==> src/rtl/fetch_queue_if.sv <==
// fetch_queue handshake bundle.
// master = IF/ID side, slave = the queue.
interface fetch_queue_if #(
  parameter int XLEN = 32
);
  logic            push_valid;
  logic            push_ready;
  logic [XLEN-1:0] push_pc;
  logic [XLEN-1:0] push_instruction;
  logic [XLEN-1:0] push_imm;
  logic            push_pred_taken;
  logic            out_valid;
  logic            out_ready;
  logic [XLEN-1:0] out_pc;
  logic [XLEN-1:0] out_instruction;
  logic [XLEN-1:0] out_imm;
  logic            out_pred_taken;

  modport master (
    output push_valid,
    output push_pc,
    output push_instruction,
    output push_imm,
    output push_pred_taken,
    output out_ready,
    input  push_ready,
    input  out_valid,
    input  out_pc,
    input  out_instruction,
    input  out_imm,
    input  out_pred_taken
  );

  modport slave (
    input  push_valid,
    input  push_pc,
    input  push_instruction,
    input  push_imm,
    input  push_pred_taken,
    input  out_ready,
    output push_ready,
    output out_valid,
    output out_pc,
    output out_instruction,
    output out_imm,
    output out_pred_taken
  );
endinterface

==> src/rtl/fetch_queue.sv <==
// IF->ID decoupling FIFO: pc, instruction,
// imm and prediction per entry; 1-cycle flush.
module fetch_queue #(
  parameter int DEPTH = 4,
  parameter int XLEN  = 32
) (
  input  logic                       clk,
  input  logic                       rst,
  input  logic                       flush,
  fetch_queue_if.slave               bus,
  output logic [$clog2(DEPTH+1)-1:0] count
);
  localparam int PW = $clog2(DEPTH);
  localparam int CW = $clog2(DEPTH+1);

  typedef struct packed {
    logic [XLEN-1:0] pc;
    logic [XLEN-1:0] instruction;
    logic [XLEN-1:0] imm;
    logic            pred_taken;
  } entry_t;

  entry_t          mem [DEPTH];
  entry_t          head;
  entry_t          wr_entry;
  logic [PW-1:0]   wr_ptr;
  logic [PW-1:0]   rd_ptr;
  logic [CW-1:0]   count_nxt;
  logic            push_ready;
  logic            out_valid;
  logic            push_en;
  logic            pop_en;

  assign push_ready = (count != CW'(DEPTH));
  assign out_valid  = (count != '0);

  assign push_en = bus.push_valid & push_ready & ~flush;
  assign pop_en  = bus.out_ready & out_valid & ~flush;

  assign wr_entry = '{
    pc:          bus.push_pc,
    instruction: bus.push_instruction,
    imm:         bus.push_imm,
    pred_taken:  bus.push_pred_taken
  };

  assign head = mem[rd_ptr];

  assign bus.push_ready      = push_ready;
  assign bus.out_valid       = out_valid;
  assign bus.out_pc          = head.pc;
  assign bus.out_instruction = head.instruction;
  assign bus.out_imm         = head.imm;
  assign bus.out_pred_taken  = head.pred_taken;

  // occupancy next-state: push/pop balance
  always_comb begin
    count_nxt = count;
    unique case (1'b1)
      push_en & ~pop_en: count_nxt = count + CW'(1);
      ~push_en & pop_en: count_nxt = count - CW'(1);
      default:           count_nxt = count;
    endcase
  end

  // pointers and count; flush empties at once
  always_ff @(posedge clk or negedge rst) begin
    if (!rst) begin
      wr_ptr <= '0;
      rd_ptr <= '0;
      count  <= '0;
    end else if (flush) begin
      wr_ptr <= '0;
      rd_ptr <= '0;
      count  <= '0;
    end else begin
      if (push_en) wr_ptr <= wr_ptr + PW'(1);
      if (pop_en)  rd_ptr <= rd_ptr + PW'(1);
      count <= count_nxt;
    end
  end

  // entry storage; cleared only by reset
  always_ff @(posedge clk or negedge rst) begin
    if (!rst) begin
      for (int i = 0; i < DEPTH; i++) begin
        mem[i] <= '0;
      end
    end else if (push_en) begin
      mem[wr_ptr] <= wr_entry;
    end
  end
endmodule
==> src/flat_wrapper.sv <==
// flat-port wrapper written by rule: the top's interface ports become plain ports
module fetch_queue_flat 
#(
  parameter int DEPTH = 4,
  parameter int XLEN  = 32
)
  (clk, rst, flush, count, bus_push_valid, bus_push_pc, bus_push_instruction, bus_push_imm, bus_push_pred_taken, bus_out_ready, bus_push_ready, bus_out_valid, bus_out_pc, bus_out_instruction, bus_out_imm, bus_out_pred_taken);
  fetch_queue_if #(.XLEN(XLEN)) bus_i ();
  input  logic clk;
  input  logic rst;
  input  logic flush;
  output logic [$clog2(DEPTH+1)-1:0] count;
  input wire logic [$bits(bus_i.push_valid)-1:0] bus_push_valid;
  input wire logic [$bits(bus_i.push_pc)-1:0] bus_push_pc;
  input wire logic [$bits(bus_i.push_instruction)-1:0] bus_push_instruction;
  input wire logic [$bits(bus_i.push_imm)-1:0] bus_push_imm;
  input wire logic [$bits(bus_i.push_pred_taken)-1:0] bus_push_pred_taken;
  input wire logic [$bits(bus_i.out_ready)-1:0] bus_out_ready;
  output wire logic [$bits(bus_i.push_ready)-1:0] bus_push_ready;
  output wire logic [$bits(bus_i.out_valid)-1:0] bus_out_valid;
  output wire logic [$bits(bus_i.out_pc)-1:0] bus_out_pc;
  output wire logic [$bits(bus_i.out_instruction)-1:0] bus_out_instruction;
  output wire logic [$bits(bus_i.out_imm)-1:0] bus_out_imm;
  output wire logic [$bits(bus_i.out_pred_taken)-1:0] bus_out_pred_taken;
  assign bus_i.push_valid = bus_push_valid;
  assign bus_i.push_pc = bus_push_pc;
  assign bus_i.push_instruction = bus_push_instruction;
  assign bus_i.push_imm = bus_push_imm;
  assign bus_i.push_pred_taken = bus_push_pred_taken;
  assign bus_i.out_ready = bus_out_ready;
  assign bus_push_ready = bus_i.push_ready;
  assign bus_out_valid = bus_i.out_valid;
  assign bus_out_pc = bus_i.out_pc;
  assign bus_out_instruction = bus_i.out_instruction;
  assign bus_out_imm = bus_i.out_imm;
  assign bus_out_pred_taken = bus_i.out_pred_taken;
  fetch_queue #(.DEPTH(DEPTH), .XLEN(XLEN)) u_core (.clk(clk), .rst(rst), .flush(flush), .bus(bus_i), .count(count));
endmodule
==> config.mk <==
export PLATFORM = ihp-sg13g2
export DESIGN_NAME = fetch_queue_flat
export DESIGN_NICKNAME = d
export VERILOG_FILES = /design/src/rtl/fetch_queue_if.sv /design/src/rtl/fetch_queue.sv /design/src/flat_wrapper.sv
export SDC_FILE = /design/constraint.sdc
export NUM_CORES = 1
export LEC_CHECK = 0
export BUFFER_PORTS_ARGS = -buffer_cell sg13g2_buf_1
export CORE_MARGIN = 24
export CORE_UTILIZATION = 55
export DETAILED_ROUTE_END_ITERATION = 8
export PLACE_DENSITY_LB_ADDON = 0.05
export SLEW_MARGIN = 20
export SYNTH_ARGS = -nofsm -noshare
export SYNTH_HDL_FRONTEND = slang
export SYNTH_SLANG_ARGS = --single-unit
export TNS_END_PERCENT = 50
==> constraint.sdc <==
create_clock -name clk -period 1.7 [get_ports clk]
set_clock_uncertainty 0.15 [all_clocks]
set_input_delay 0.34 -clock clk [delete_from_list [all_inputs] [get_ports clk]]
set_output_delay 0.34 -clock clk [all_outputs]
set_load 0.01 [all_outputs]
==> ihp-sg13g2_excerpts/config.mk <==
# Some lines of ihp-sg13g2/config.mk
# A value set with ?= is a default, which the design's own settings replace.
export DONT_USE_CELLS += \
sg13g2_lgcp_1 \
sg13g2_sighold \
sg13g2_slgcp_1 \
sg13g2_dfrbp_2
export IO_PLACER_V ?= Metal2
export IO_PLACER_H ?= Metal3
export MIN_ROUTING_LAYER    ?= Metal2
export MAX_ROUTING_LAYER    ?= Metal5
==> ihp-sg13g2_excerpts/tech.lef <==
# Some lines of ihp-sg13g2/lef/sg13g2_tech.lef
LAYER Metal2
  TYPE ROUTING ;
  DIRECTION VERTICAL ;
  PITCH 0.48 ;
  WIDTH 0.20 ;
END Metal2
LAYER Metal3
  TYPE ROUTING ;
  DIRECTION HORIZONTAL ;
  PITCH 0.42 ;
  WIDTH 0.20 ;
END Metal3
LAYER Metal4
  TYPE ROUTING ;
  DIRECTION VERTICAL ;
  PITCH 0.48 ;
  WIDTH 0.20 ;
END Metal4
LAYER Metal5
  TYPE ROUTING ;
  DIRECTION HORIZONTAL ;
  PITCH 0.42 ;
  WIDTH 0.20 ;
END Metal5
# Some lines of ihp-sg13g2/lef/sg13g2_stdcell.lef
SITE CoreSite
  CLASS CORE ;
  SIZE 0.48 BY 3.78 ;
END CoreSite
==> ihp-sg13g2_excerpts/setRC.tcl <==
# Some lines of ihp-sg13g2/setRC.tcl
# Resistance in kohm and capacitance in pF, per um of wire. Final timing uses extracted values instead.
set_layer_rc -layer Metal2 -resistance 2.53519E-03 -capacitance 1.69121E-04
set_layer_rc -layer Metal3 -resistance 1.54329E-03 -capacitance 1.82832E-04
set_layer_rc -layer Metal4 -resistance 6.31424E-04 -capacitance 1.66454E-04
set_layer_rc -layer Metal5 -resistance 6.84051E-04 -capacitance 8.57431E-05
set_wire_rc -signal -resistance 2.07259E-03 -capacitance 1.73072E-04
set_wire_rc -clock -resistance 2.48603E-03 -capacitance 1.44812E-04
==> ihp-sg13g2_excerpts/cells.lib <==
/* Excerpt of the cell library that the flow read, with its values unchanged. It holds, for a
   selection of cell families, the type with the most instances after synthesis (run 1). It also
   covers part of the worst setup path after synthesis (run 1). Some of that path's arcs have their
   delay table, in full. Of an arc's conditions, only those that set its delay on the path are kept.
   Everything else is left out. */
/* ihp-sg13g2/lib/sg13g2_stdcell_typ_1p20V_25C.lib */
library (sg13g2_stdcell_typ_1p20V_25C) {
  delay_model : table_lookup;
  capacitive_load_unit (1,pf);
  leakage_power_unit : "1pW";
  time_unit : "1ns";
  voltage_unit : "1V";
  input_threshold_pct_fall : 50;
  input_threshold_pct_rise : 50;
  nom_temperature : 25;
  nom_voltage : 1.2;
  output_threshold_pct_fall : 50;
  output_threshold_pct_rise : 50;
  slew_lower_threshold_pct_fall : 20;
  slew_lower_threshold_pct_rise : 20;
  slew_upper_threshold_pct_fall : 80;
  slew_upper_threshold_pct_rise : 80;
  operating_conditions (sg13g2_stdcell_typ_1p20V_25C) {
    process : 1;
    temperature : 25;
    voltage : 1.2;
  }
  lu_table_template (TIMING_DELAY_7x7ds1) {
    variable_1 : input_net_transition;
    variable_2 : total_output_net_capacitance;
  }
  cell (sg13g2_and4_1) {
    area : 14.5152;
    pin (X) {
      direction : "output";
      function : "(A*B*C*D)";
      max_capacitance : 0.3;
      timing () {
        related_pin : "D";
        timing_sense : positive_unate;
        timing_type : combinational;
        cell_rise (TIMING_DELAY_7x7ds1) {
          index_1 ("0.0186, 0.0966, 0.174, 0.3294, 0.6408, 1.263, 2.5074");
          index_2 ("0.001, 0.0234, 0.039, 0.0648, 0.108, 0.18, 0.3");
          values ( \
            "0.139669, 0.222515, 0.268042, 0.340424, 0.460277, 0.659686, 0.992166", \
            "0.167619, 0.250848, 0.296248, 0.368772, 0.488779, 0.688332, 1.02136", \
            "0.188147, 0.272422, 0.317811, 0.390374, 0.51056, 0.710065, 1.04319", \
            "0.219707, 0.306693, 0.352879, 0.425586, 0.545731, 0.74549, 1.07782", \
            "0.266848, 0.358678, 0.406037, 0.478739, 0.599117, 0.799065, 1.13135", \
            "0.328531, 0.433812, 0.482444, 0.556144, 0.67682, 0.876498, 1.209", \
            "0.406744, 0.535035, 0.590055, 0.667628, 0.790693, 0.991839, 1.32368" \
          );
        }
      }
    }
    pin (A) {
      direction : "input";
      capacitance : 0.00236977;
    }
    pin (B) {
      direction : "input";
      capacitance : 0.00249579;
    }
    pin (C) {
      direction : "input";
      capacitance : 0.00249119;
    }
    pin (D) {
      direction : "input";
      capacitance : 0.00249915;
    }
  }
  cell (sg13g2_buf_8) {
    area : 23.5872;
    cell_leakage_power : 692.69;
    pin (X) {
      direction : "output";
      function : "A";
      max_capacitance : 2.4;
    }
    pin (A) {
      direction : "input";
      capacitance : 0.00856578;
    }
  }
  cell (sg13g2_dfrbpq_1) {
    area : 48.9888;
    cell_leakage_power : 510.516;
    pin (Q) {
      direction : "output";
      function : "IQ";
      max_capacitance : 0.3;
    }
    pin (CLK) {
      direction : "input";
      capacitance : 0.00276968;
    }
    pin (D) {
      direction : "input";
      capacitance : 0.00141962;
    }
    pin (RESET_B) {
      direction : "input";
      capacitance : 0.00508666;
    }
    ff (IQ,IQN) {
      clear : "RESET_B'";
      clocked_on : "CLK";
      next_state : "D";
    }
  }
  cell (sg13g2_mux2_1) {
    area : 18.144;
    cell_leakage_power : 246.339;
    pin (X) {
      direction : "output";
      function : "(!S*A0)+(S*A1)";
      max_capacitance : 0.3;
      timing () {
        related_pin : "S";
        timing_sense : negative_unate;
        timing_type : combinational;
        when : "(A0 * !A1)";
        cell_fall (TIMING_DELAY_7x7ds1) {
          index_1 ("0.0186, 0.0966, 0.174, 0.3294, 0.6408, 1.263, 2.5074");
          index_2 ("0.001, 0.0234, 0.039, 0.0648, 0.108, 0.18, 0.3");
          values ( \
            "0.138607, 0.204684, 0.240811, 0.299048, 0.395457, 0.555442, 0.821987", \
            "0.171992, 0.237997, 0.274246, 0.332492, 0.428918, 0.58914, 0.855724", \
            "0.193266, 0.259153, 0.295551, 0.353757, 0.450214, 0.610351, 0.876965", \
            "0.223782, 0.289763, 0.326061, 0.384371, 0.480781, 0.640974, 0.90745", \
            "0.268417, 0.334422, 0.370815, 0.429111, 0.525507, 0.685743, 0.952196", \
            "0.330238, 0.396961, 0.433315, 0.491585, 0.588106, 0.748273, 1.01484", \
            "0.412935, 0.481315, 0.517845, 0.576458, 0.672935, 0.833431, 1.0999" \
          );
        }
      }
    }
    pin (A0) {
      direction : "input";
      capacitance : 0.00278055;
    }
    pin (A1) {
      direction : "input";
      capacitance : 0.00288461;
    }
    pin (S) {
      direction : "input";
      capacitance : 0.00505031;
    }
  }
}
# Word level (Yosys, flattened, before mapping)
# Cells that the tools add are included.
[totals] ff_bits=395 output_inout_bits=102 elab_cells=55
[op_classes] addsub=4 n_lt_le_gt_ge=3 n_eq_ne=1 n_mux=12 n_bitwise=11 reduce_logical=5
[op_table] operator="$bwmux W388" count=1
[op_table] operator="$mux W97" count=3
[op_table] operator="$bmux W97 S2" count=1
[op_table] operator="$demux W97 S2" count=1
[op_table] operator="$mux W2" count=4
[op_table] operator="$and A1 B1 Y1" count=6
[op_table] operator="$ge A3 B3 Y1 const B" count=2
[op_table] operator="$not A2 Y3" count=2
[op_table] operator="$pmux W3 S2" count=1
[op_table] operator="$reduce_bool A3 Y1" count=2
[op_table] operator="$add A2 B1 Y2 const B" count=2
[op_table] operator="$reduce_bool A2 Y1" count=2
[op_table] operator="$add A3 B1 Y3 const B" count=1
[op_table] operator="$lt A3 B1 Y1 const B" count=1
[op_table] operator="$mux W3" count=1
[op_table] operator="$ne A3 B3 Y1 const B" count=1
[op_table] operator="$not A1 Y1" count=3
[op_table] operator="$sub A3 B1 Y3 const B" count=1
[op_table] operator="$logic_and A1 B1 Y1" count=1

# Longest topological paths before layout
# Gate-level depths: netlist (run 1).
[depth] word_depth=7 mapped_depth=8

# Least setup slack after synthesis (run 1)
# Ideal clock, no wire load.
[synth_timing] path_kind="input-to-reg" from="input flush" to="register u_core.mem[293] (netlist name)" setup_ns=0.122 arrival_time_ns=1.065 required_ns=1.428 setup_slack_ns=0.364 cell_stages=7 n_path_buf=4 cell_sequence="buf_8 -> nor2_2 -> and4_1 -> buf_8 -> buf_16 -> buf_16 -> mux2_1"
[synth_between] elab_chain_cells=2
[synth_rtl] item="start: declaration" line="flat_wrapper.sv:11" rtl="input logic flush;"
[synth_rtl] item="$not A1 Y1" line="fetch_queue.sv:37" rtl="assign push_en = bus.push_valid & push_ready & ~flush;"
[synth_rtl] item="$and A1 B1 Y1" line="fetch_queue.sv:37"
[synth_rtl] item="end signal: indexed assignment" line="fetch_queue.sv:90" rtl="mem[wr_ptr] <= wr_entry;"
[synth_rtl] item="end: declaration" line="fetch_queue.sv:23" rtl="entry_t mem [DEPTH];"
# Every way passes these cells.
# A chain may end at the register's enable or synchronous reset.

# Final worst setup path (run 1)
[layout_timing] from="register u_core.rd_ptr[0]" to="output bus_out_instruction[31]"
[layout_between] elab_chain_cells=4
[layout_rtl] item="start: declaration" line="fetch_queue.sv:27" rtl="logic [PW-1:0] rd_ptr;"
[layout_rtl] item="start signal: assignment" line="fetch_queue.sv:78" rtl="if (pop_en) rd_ptr <= rd_ptr + PW'(1);"
[layout_rtl] item="$not A2 Y3 (not written as such)" line="fetch_queue.sv:47" rtl="assign head = mem[rd_ptr];"
[layout_rtl] item="$bmux W97 S2" line="fetch_queue.sv:47"
[layout_rtl] item="$mux W97 (not written as such) (2 in a row)" line="fetch_queue.sv:47"
[layout_rtl] item="end: declaration" line="flat_wrapper.sv:22" rtl="output wire logic [$bits(bus_i.out_instruction)-1:0] bus_out_instruction;"
# Every way passes these cells. The select of a mux whose other input is x is not followed.

# Cells and area after synthesis (run 1), for the excerpt's cell types
[synth_cell_usage] cell_type="dfrbpq_1" count=395 area_um2=19350.6
[synth_cell_usage] cell_type="mux2_1" count=382 area_um2=6931.0
[synth_cell_usage] cell_type="buf_8" count=30 area_um2=707.6
[synth_cell_usage] cell_type="and4_1" count=2 area_um2=29.0
[synth_cell_usage] cell_type="types not in the excerpt (27)" count=185 area_um2=5169.2
[synth_cell_usage] cell_type="all cells" count=994 area_um2=32187.5

# Cell delays on the worst setup path before layout (run 1)
# Ideal clock, no wire load.
[synth_path_start] path_kind="input-to-reg" port_arrival_ns=0.3400
[synth_arcs] cell_type="buf_8" arc="A to X" edges="fall to fall" in_slew_ns=0.0000 fanout=8 load_pF=0.0258 cell_delay_ns=0.0629
[synth_arcs] cell_type="nor2_2" arc="B to Y" edges="fall to rise" in_slew_ns=0.0246 fanout=4 load_pF=0.0119 cell_delay_ns=0.0664
[synth_arcs] cell_type="and4_1" arc="D to X" edges="rise to rise" in_slew_ns=0.0674 fanout=1 load_pF=0.0087 cell_delay_ns=0.1858
[synth_arcs] cell_type="buf_8" arc="A to X" edges="rise to rise" in_slew_ns=0.0607 fanout=7 load_pF=0.0696 cell_delay_ns=0.1033
[synth_arcs] cell_type="buf_16" arc="A to X" edges="rise to rise" in_slew_ns=0.0490 fanout=10 load_pF=0.0877 cell_delay_ns=0.0879
[synth_arcs] cell_type="buf_16" arc="A to X" edges="rise to rise" in_slew_ns=0.0367 fanout=10 load_pF=0.0510 cell_delay_ns=0.0747
[synth_arcs] cell_type="mux2_1" arc="S to X" edges="rise to fall" in_slew_ns=0.0274 fanout=1 load_pF=0.0014 cell_delay_ns=0.1436
[synth_capture] arrival_time_ns=1.0646 required_ns=1.4284 setup_slack_ns=0.3638

==> results.yml, run 1 <==
outcome:
  outcome: "finished clean"
logic_synthesis:
  synth_compound_area_frac: 0.00254
  dominantRegCellSynth: "sg13g2_dfrbpq_1"
  synth.ff_latch_count: 395
  mux_share_of_post_synthesis_cell_area: 0.334
  largest_family_of_logic_cells_by_synthesized_area: "multiplexers"
  synth_nets: 1096
  synth_cells: 994
  synth-warning-count: 1
  syn-cell-area_um2: 32200
  yosysSeqAreaShare: 0.601
  avgSynthCellArea_um2: 32.4
  yosys.area_share.xor_xnor: 0.00135
  ys_top_cells_by_area: "sg13g2_dfrbpq_1, sg13g2_mux2_1, sg13g2_mux4_1"
  synth_top_area_frac: 0.601
  yosysTopAreaCell: "sg13g2_dfrbpq_1"
  synthDistinctLibCells: 31
  synth-simple-area-share: 0.00851
worst_setup_path:
  ff_to_ff_start: "u_core.count[0]"
  path_buf_inv: 4
  timing.critical_path.arrival_ns: 1.18
  timing.critical_path.fanout_max: 6
  cp_top_family: "buffers and inverters"
  critPathMaxStageDelay_ns: 0.24
  critical_path_source: "u_core.rd_ptr[0]"
  timing.critical_path.cells: "buf_8 > buf_16 > buf_16 > mux4_1 > buf_2"
  worstSetupPathType: "flop to primary output"
  crit_top_cell: "sg13g2_buf_16"
  r2r_slack_ns: 0.23
  worstPathRequired_ns: 1.21
  cp_slowest_cell: "sg13g2_mux4_1"
  cp-end-kind: "primary output"
  worstSetupStartpointType: "flop"
cts:
  cts.path.max_buffers: 3
  clock_tree_from_tritoncts: "built"
  number_of_buffers_added_to_fix_hold_violations_after_cts: 0
  clock-root-buffer: "sg13g2_buf_8"
  ctsHtreeMaxLevel: 3
  total_cts_buffers: 59
  clkTransAtPathRegs_ns: 0.03
  clock_latency_ns: 0.33
  numClockSinks: 395
cells_and_area:
  area_of_the_multi_input_gates_um2: 11100
  fill_cells: 2385
  finish.cell_count_without_fillers: 1404
  utilization: 0.656
  drive_gt1_frac: 0.173
  antenna_cells: 0
  areaGrowthSynthToFinish_pct: 17.2
  num-nets-final: 1501
  final-seq-area_um2: 19400
sta:
  slew_headroom: 0.897
  worst_hold_slack_ns: 0.0832
  fmax_mhz: 600
  finalHoldViolCount: 0
  rsz0062_at_grt: "true"
  setup_violations: 0
  timing_worst_slew_pin_value_ns: 0.258
  period_share: 0.980
  report.final.slew_viol_count: 0
  fin_crit_ns: 1.67
  fanout_violations: 0
route:
  post_drt_wl_per_cell_um: 39.7
  first_pass_iters: 4
  route.final.wire_length_um: 55800
  detail_route.vias_per_cell: 6.86
  first_iter_violations: 402
  post-route-drc-count: 0
  num_vias: 9627
  drt.antenna.violating_nets: 0
power_and_ir_drop:
  power.ir.vdd_worst_mv: 8.85
  total_power_of_the_final_layout_mw: 28.4
  power_density_nw_per_um2: 752
  power.leakage_nw: 1590
die:
  fp.dieArea_um2: 84100
  tap_cells: 0
  chipWidth_um: 290
  die_y_um: 290
  floorplan.io_pins: 204
  start_util: 0.560
  floorplan.rows: 63
  core-area_um2: 57500
worst_hold_path:
  worst_hold_startpoint: "bus_push_instruction[7]"
  timing.hold.worst.class: "primary input to flop"
global_routing:
  grt_pass1_vias: 11300
  grt_start_max_net_pins: 9
  grt_use_total: 0.0858
  grt_first_pass_wirelength_um: 84800
  initial_antenna_violation_count: 0
  gr-total-overflow: 0
placement:
  dpl.hpwl_um: 42500
  portBuffers: 203
  dp_cells: 1333
  routabilityCongestion: 0.532
job:
  count_of_max_cap_constraint_violations: 0
-- layout by cell type, fill, tap and decap left out, drive strengths merged --
cell type | netlist | layout
inv | 5 | 5
or3 | 2 | 2
nand3 | 1 | 1
a21oi | 4 | 4
a221oi | 1 | 1
and4 | 2 | 2
nor2 | 5 | 5
nand3b | 1 | 1
mux4 | 97 | 97
nand2 | 3 | 3
nand4 | 3 | 3
mux2 | 388 | 388
nor3 | 1 | 1
and2 | 1 | 1
nor2b | 3 | 3
nor4 | 3 | 3
xnor2 | 1 | 1
a21o | 1 | 1
dfrbpq | 395 | 395
xor2 | 2 | 2
nand2b | 2 | 2
o21ai | 2 | 2
buf | 71 | 481
-- metal layers --
metal   track usage  vias up  wire length [um]
Metal1            -     4988                 -
Metal2        0.201     4581             29100
Metal3        0.147       58             26300
Metal4     0.000152        0               348
Metal5            0        -                 0
-- worst reg2reg max path: stages, from the launching register on --
cell and delay [ns]:
sg13g2_dfrbpq_1 0.23, sg13g2_nor2_2 0.10, sg13g2_nand2_2 0.11, sg13g2_nand4_1 0.09, sg13g2_buf_1 0.15, sg13g2_buf_4 0.15
sg13g2_buf_1 0.18, sg13g2_mux2_1 0.20
-- final timing paths --
kind | to | cells after the start
worst max-delay path | bus_out_instruction[31] | 5
worst min-delay path | u_core.mem[40] | 2
worst max register to register | u_core.mem[98] | 7
worst min register to register | u_core.mem[118] | 1
max in group asynchronous | u_core.mem[46] | 4
min in group asynchronous | u_core.mem[324] | 1
-- final cells by class --
class / count / area share
repair buffers: 415 / 0.117
multi-input cells: 523 / 0.295
inverters: 5 / 0.000866
flip-flops and latches: 395 / 0.513
clock buffers: 66 / 0.0742
-- cells in the mapped netlist, types with 2 or more instances --
library cell	n
sg13g2_dfrbpq_1	395
sg13g2_mux2_1	382
sg13g2_mux4_1	97
sg13g2_buf_8	30
sg13g2_buf_16	16
sg13g2_buf_2	12
sg13g2_buf_1	10
sg13g2_mux2_2	6
sg13g2_a21oi_1	4
sg13g2_inv_1	4
sg13g2_buf_4	3
sg13g2_nand4_1	3
sg13g2_nor2_1	3
sg13g2_nor2b_1	3
sg13g2_nor4_1	3
sg13g2_and4_1	2
sg13g2_nand2_1	2
sg13g2_nand2b_1	2
sg13g2_nor2_2	2
sg13g2_o21ai_1	2
sg13g2_or3_1	2
sg13g2_xor2_1	2
-- state kept, by name, summed over array words and instances (netlist names) --
signal and flops:
u_core.count 3, u_core.mem 388, u_core.rd_ptr 2, u_core.wr_ptr 2
-- cell families (layout without fill, tap and decap cells) --
family,Yosys count,in the layout
muxes,485,485
AOI/OAI and AO/OA,8,8
buffers and inverters,76,486
and+or+nand+nor,27,27
DFF,395,395
xor gates and xnor gates,3,3
-- report_power, final --
group          switching [mW]  internal [mW]  total [mW]
sequential              0.834           15.9        16.8
clock                    2.68           5.22        7.90
combinational            1.30           2.40        3.70
-- stage by stage --
step                      setup TNS, ns  instance area [um^2]  worst slack [ns]
after floorplan                       0                 32200             0.364
final                                 0                 37700            0.0344
after global routing              -1.02                 37700           -0.0587
after detailed placement              0                 34300            0.0727
after global placement                0                 34300            0.0840
after CTS                        -0.213                 37400           -0.0250
-- timing repair --
item / CTS / global route
setup buffers: 2 / 3
gates resized for setup: 51 / 43
gates cloned: 0 / 0
pin swaps: 0 / 0
setup endpoints to repair: 96 / 71
Power figures use the tool's default switching activity.
==> inputs of run 2 (changes only) <==
- clock period: 1.7 -> 1.66 ns (I/O delays scaled with it)
==> results.yml, run 2 (synthesis gave the netlist of run 1 again) <==
sta:
  timing_worst_slew_pin_value_ns: 0.274
  rsz0062_at_grt: "true"
  slew_headroom: 0.891
  period_share: 1.02
  fanout_violations: 0
  fmax_mhz: 591
  fin_crit_ns: 1.69
  report.final.slew_viol_count: 0
  post-route-worst-setup-slack_ns: -0.0323
  finalHoldViolCount: 0
  setup_violations: 11
  worst_hold_slack_ns: 0.0746
global_routing:
  globalRoutemetal4Util: 0
  grt_use_total: 0.0856
  gr-usage-metal2: 0.205
  initial_antenna_violation_count: 0
  gr-total-overflow: 0
  grt_pass1_vias: 11200
  grt_first_pass_wirelength_um: 84900
  grtUsagemetal3: 0.143
  gr-max-usage-layer: "Metal2"
  grt_start_max_net_pins: 9
cells_and_area:
  regMostFlops: "u_core.mem"
  most-common-layout-cells: "sg13g2_dfrbpq_1, sg13g2_mux2_1, sg13g2_buf_1, sg13g2_buf_2, sg13g2_mux4_1"
  antenna_cells: 0
  design_area_um2: 37800
  max_reg_flops: 388
  finish.cell_count_without_fillers: 1401
  drive_gt1_frac: 0.197
  num-nets-final: 1498
  areaGrowthSynthToFinish_pct: 17.6
  mostFrequentLayoutCell: "sg13g2_dfrbpq_1"
  top_regs: "u_core.mem (388), u_core.count (3)"
power_and_ir_drop:
  power_density_nw_per_um2: 769
  seq_power_share: 0.590
  power.internal_mw: 24.2
  power.leakage_nw: 1580
  share_clk_of_total_power: 0.278
  p_sw_frac: 0.170
  pwr-share-comb: 0.132
  power.ir.vdd_worst_mv: 8.46
  power.net_switching_mw: 4.95
cts:
  number_of_buffers_added_to_fix_hold_violations_after_cts: 0
  ctsHtreeMaxLevel: 3
  clock_tree_from_tritoncts: "built"
  cts.path.max_buffers: 3
  clkTransAtPathRegs_ns: 0.03
  numClockSinks: 395
  clock_latency_ns: 0.34
  clock-root-buffer: "sg13g2_buf_8"
  total_cts_buffers: 59
die:
  fp.dieArea_um2: 84100
  core-area_um2: 57500
  chipWidth_um: 290
  floorplan.rows: 63
  die_y_um: 290
  start_util: 0.560
  floorplan.io_pins: 204
  tap_cells: 0
route:
  num_vias: 9546
  post_drt_wl_per_cell_um: 39.7
  detail_route.vias_per_cell: 6.81
  drt.antenna.violating_nets: 0
  route.final.wire_length_um: 55600
  first_iter_violations: 371
  post-route-drc-count: 0
  first_pass_iters: 4
worst_hold_path:
  timing.hold.worst.class: "primary input to flop"
  whs_endpoint: "u_core.mem[377]"
  hold_crit_depth: 2
  worst_hold_startpoint: "bus_push_pc[21]"
outcome:
  violated_checks: "negative setup slack"
  outcome: "finished, violations left"
worst_setup_path:
  r2r_slack_ns: 0.19
  cp_slowest_cell: "sg13g2_mux4_1"
  worstSetupPathType: "flop to primary output"
  timing.critical_path.fanout_max: 8
  worstPathRequired_ns: 1.18
  cp-end-kind: "primary output"
  timing.critical_path.arrival_ns: 1.21
  worstSetupStartpointType: "flop"
  cells_on_worst_reg2reg_path: 7
  regToRegEndpoint: "u_core.mem[75]"
  timing.critical_path.cells: "buf_1 > buf_8 > buf_8 > mux4_1 > buf_1"
  critPathMaxStageDelay_ns: 0.24
  ff_to_ff_start: "u_core.count[0]"
placement:
  portBuffers: 203
  dp_cells: 1330
  placedInstanceArea_um2: 34400
  dpl.hpwl_um: 41600
  routabilityCongestion: 0.525
job:
  count_of_max_cap_constraint_violations: 0
run 2: changes by cell type in the layout (fill, tap and decap cells not counted), sizes merged:
cell	before	now
buf	481	478
run 2: power by group through the flow:
stage | logic, mW | clock network [mW] | registers (mW)
after floorplan | 2.60 | 0 | 16.9
after global placement | 3.62 | 0 | 17.2
after detailed placement | 3.67 | 0 | 17.3
after CTS | 3.84 | 8.14 | 17.2
after global routing | 4.17 | 8.50 | 17.4
final | 3.85 | 8.10 | 17.2
run 2: how the worst max path moves through the flow:
| stage | startpoint | endpoint | slack (ns) |
|---|---|---|---|
| after global placement | bus_push_valid | u_core.mem[311] | 0.05 |
| after CTS | u_core.rd_ptr[0] | bus_out_instruction[12] | -0.07 |
| after floorplan | flush | u_core.mem[293] | 0.33 |
| after global routing | u_core.rd_ptr[0] | bus_out_instruction[6] | -0.14 |
| after detailed placement | bus_push_valid | u_core.mem[313] | 0.04 |
| final | u_core.rd_ptr[0] | bus_out_pc[20] | -0.03 |
run 2: metal layers:
metal / share of wire / vias up / wire length, um
Metal1: - / 4981 / -
Metal2: 0.53 / 4540 / 29600
Metal3: 0.46 / 23 / 25700
Metal4: 0.0045 / 2 / 248
Metal5: 0.00011 / - / 6
run 2: layout make-up:
class / count / area (um^2)
Sequential cell: 395 / 19400
Inverter: 5 / 32.7
Clock buffer: 66 / 2800
Timing Repair Buffer: 412 / 4510
Multi-Input combinational cell: 523 / 11100
Fill cell: 2399 / 19700
run 2: what timing repair did:
action | CTS | global route
cloned | 0 | 0
setup endpoints to repair | 94 | 92
hold endpoints to repair | 0 | 0
gates resized for setup | 82 | 39
setup buffers | 1 | 4
run 2: worst max-delay path: cells and delay by family (launching register included):
kind / cells / cell delay [ns]
muxes: 1 / 0.24
DFF: 1 / 0.21
buffers and inverters: 4 / 0.42
run 2: through the flow:
| step | setup WS [ns] | utilization | power (mW) | setup TNS (ns) |
|---|---|---|---|---|
| 2_1_floorplan | 0.332 | - | 19.5 | 0 |
| 3_3_place_gp | 0.0513 | 0.598 | 20.9 | 0 |
| 3_5_place_dp | 0.0368 | 0.598 | 20.9 | 0 |
| 4_1_cts | -0.0728 | 0.654 | 29.2 | -2.05 |
| 5_1_grt | -0.144 | 0.658 | 30.0 | -7.49 |
| 6_report | -0.0323 | 0.658 | 29.1 | -0.113 |
==> inputs of run 3 (changes only) <==
- CELL_PAD_IN_SITES_DETAIL_PLACEMENT: unset -> 0
- CELL_PAD_IN_SITES_GLOBAL_PLACEMENT: unset -> 1
- CORE_UTILIZATION: 55 -> 51
==> results.yml, run 3 (synthesis gave the netlist of run 1 again) <==
outcome:
  outcome: "finished, violations left"
  violated_checks: "negative setup slack"
cells_and_area:
  mostFrequentLayoutCell: "sg13g2_dfrbpq_1"
  max_reg_flops: 388
  top_regs: "u_core.mem (388), u_core.count (3)"
  antenna_cells: 0
  areaGrowthSynthToFinish_pct: 19.3
  finish.cell_count_without_fillers: 1420
  most-common-layout-cells: "sg13g2_dfrbpq_1, sg13g2_mux2_1, sg13g2_buf_1, sg13g2_buf_2, sg13g2_mux4_1"
  drive_gt1_frac: 0.214
  num-nets-final: 1517
  regMostFlops: "u_core.mem"
sta:
  fmax_mhz: 595
  fanout_violations: 0
  fin_crit_ns: 1.68
  report.final.slew_viol_count: 0
  slew_headroom: 0.829
  timing_worst_slew_pin_value_ns: 0.428
  post-route-worst-setup-slack_ns: -0.0197
  setup-tns-final_ns: -0.0946
  setup_violations: 12
  finalHoldViolCount: 0
  period_share: 1.01
  rsz0062_at_grt: "true"
worst_setup_path:
  worstSetupPathType: "flop to primary output"
  critical_path_source: "u_core.rd_ptr[0]"
  worstPathRequired_ns: 1.18
  timing.critical_path.fanout_max: 7
  timing.critical_path.arrival_ns: 1.20
  worstSetupStartpointType: "flop"
  ff_to_ff_start: "u_core.count[0]"
  cp-end-kind: "primary output"
power_and_ir_drop:
  total_power_of_the_final_layout_mw: 29.2
  share_clk_of_total_power: 0.278
  pwr-share-comb: 0.134
  power.ir.vdd_worst_mv: 13.2
  power.leakage_nw: 1820
  power_density_nw_per_um2: 760
  p_sw_frac: 0.169
  power.internal_mw: 24.2
  seq_power_share: 0.588
  power.net_switching_mw: 4.94
placement:
  dpl.hpwl_um: 42800
  dp_cells: 1343
  portBuffers: 203
  routabilityCongestion: 0.529
worst_hold_path:
  worst_hold_startpoint: "bus_push_instruction[19]"
  timing.hold.worst.class: "primary input to flop"
die:
  floorplan.rows: 65
  fp.dieArea_um2: 89500
  start_util: 0.522
  chipWidth_um: 299
  floorplan.io_pins: 204
  core-area_um2: 61700
  tap_cells: 0
  die_y_um: 299
global_routing:
  grt_start_max_net_pins: 9
  grt_use_total: 0.0825
  initial_antenna_violation_count: 0
  gr-total-overflow: 0
  grt_first_pass_wirelength_um: 86000
  grt_pass1_vias: 11300
cts:
  clock_latency_ns: 0.33
  cts.path.max_buffers: 3
  numClockSinks: 395
  ctsHtreeMaxLevel: 3
  clkTransAtPathRegs_ns: 0.03
  clock_tree_from_tritoncts: "built"
  clock-root-buffer: "sg13g2_buf_8"
  total_cts_buffers: 59
  number_of_buffers_added_to_fix_hold_violations_after_cts: 0
route:
  drt.antenna.violating_nets: 0
  route.final.wire_length_um: 56700
  detail_route.vias_per_cell: 6.77
  dr_wl_metal4_um: 129
  metal2_length_um: 29000
  post-route-drc-count: 0
  first_pass_iters: 4
  routed-wl-metal3_um: 27600
  post_drt_wl_per_cell_um: 40.0
  num_vias: 9616
  first_iter_violations: 302
job:
  count_of_max_cap_constraint_violations: 0
[run 3: cell count changes in the layout (fill, tap and decap cells not counted)]
cell / previous run / this run
sg13g2_buf_16: 68 / 75
sg13g2_buf_1: 213 / 204
sg13g2_buf_4: 23 / 32
sg13g2_buf_8: 53 / 58
sg13g2_buf_2: 121 / 128
[run 3: power by group through the flow]
stage          combinational [mW]  clock [mW]  sequential [mW]
2_1_floorplan                2.60           0             16.9
3_3_place_gp                 3.67           0             17.3
3_5_place_dp                 3.71           0             17.3
4_1_cts                      3.87        8.16             17.2
5_1_grt                      4.28        8.50             17.4
6_report                     3.92        8.10             17.2
[run 3: critical path: stages (launching register included)]
cell and delay [ns]:
sg13g2_dfrbpq_2 0.24, sg13g2_buf_8 0.13, sg13g2_buf_8 0.10, sg13g2_mux4_1 0.27
sg13g2_buf_2 0.11
[run 3: path summary, 6_finish.rpt]
check / slack (ns) / to / cells after the start
max: -0.02 / bus_out_imm[26] / 4
min: 0.08 / u_core.mem[52] / 2
max reg2reg: 0.25 / u_core.mem[316] / 6
min reg2reg: 0.16 / u_core.mem[80] / 1
max in group asynchronous: 0.20 / u_core.mem[387] / 5
min in group asynchronous: 0.48 / u_core.mem[109] / 2
[run 3: through the flow]
| step | worst slack, ns | hold slack, ns | utilization | cell area [um^2] |
|---|---|---|---|---|
| after floorplan | 0.332 | 0.149 | - | 32200 |
| after global placement | 0.0538 | 0.158 | 0.563 | 34700 |
| after detailed placement | -0.239 | 0.159 | 0.563 | 34700 |
| after CTS | -0.0888 | 0.0437 | 0.615 | 38000 |
| after global routing | -0.132 | 0.0379 | 0.623 | 38400 |
| final | -0.0197 | 0.0772 | 0.623 | 38400 |
[run 3: per-layer routing]
metal / track usage / vias to the layer above / share of wire
Metal1: - / 5033 / -
Metal4: 0.000430 / 0 / 0.0023
Metal2: 0.188 / 4558 / 0.51
Metal5: 0 / - / 0
Metal3: 0.145 / 25 / 0.49
[run 3: timing repair]
| action | 4_1_cts | 5_1_grt |
|---|---|---|
| setup buffers | 2 | 9 |
| gates resized for setup | 89 | 53 |
| endpoints found under the setup margin | 94 | 95 |
| gates cloned | 0 | 0 |
[run 3: layout make-up]
cell class | count | area, um^2
clock buffer | 66 | 2800
fill | 2699 | 23300
inverter | 5 | 32.7
multi-input combinational | 523 | 11100
sequential | 395 | 19400
timing repair buffer | 431 | 5080
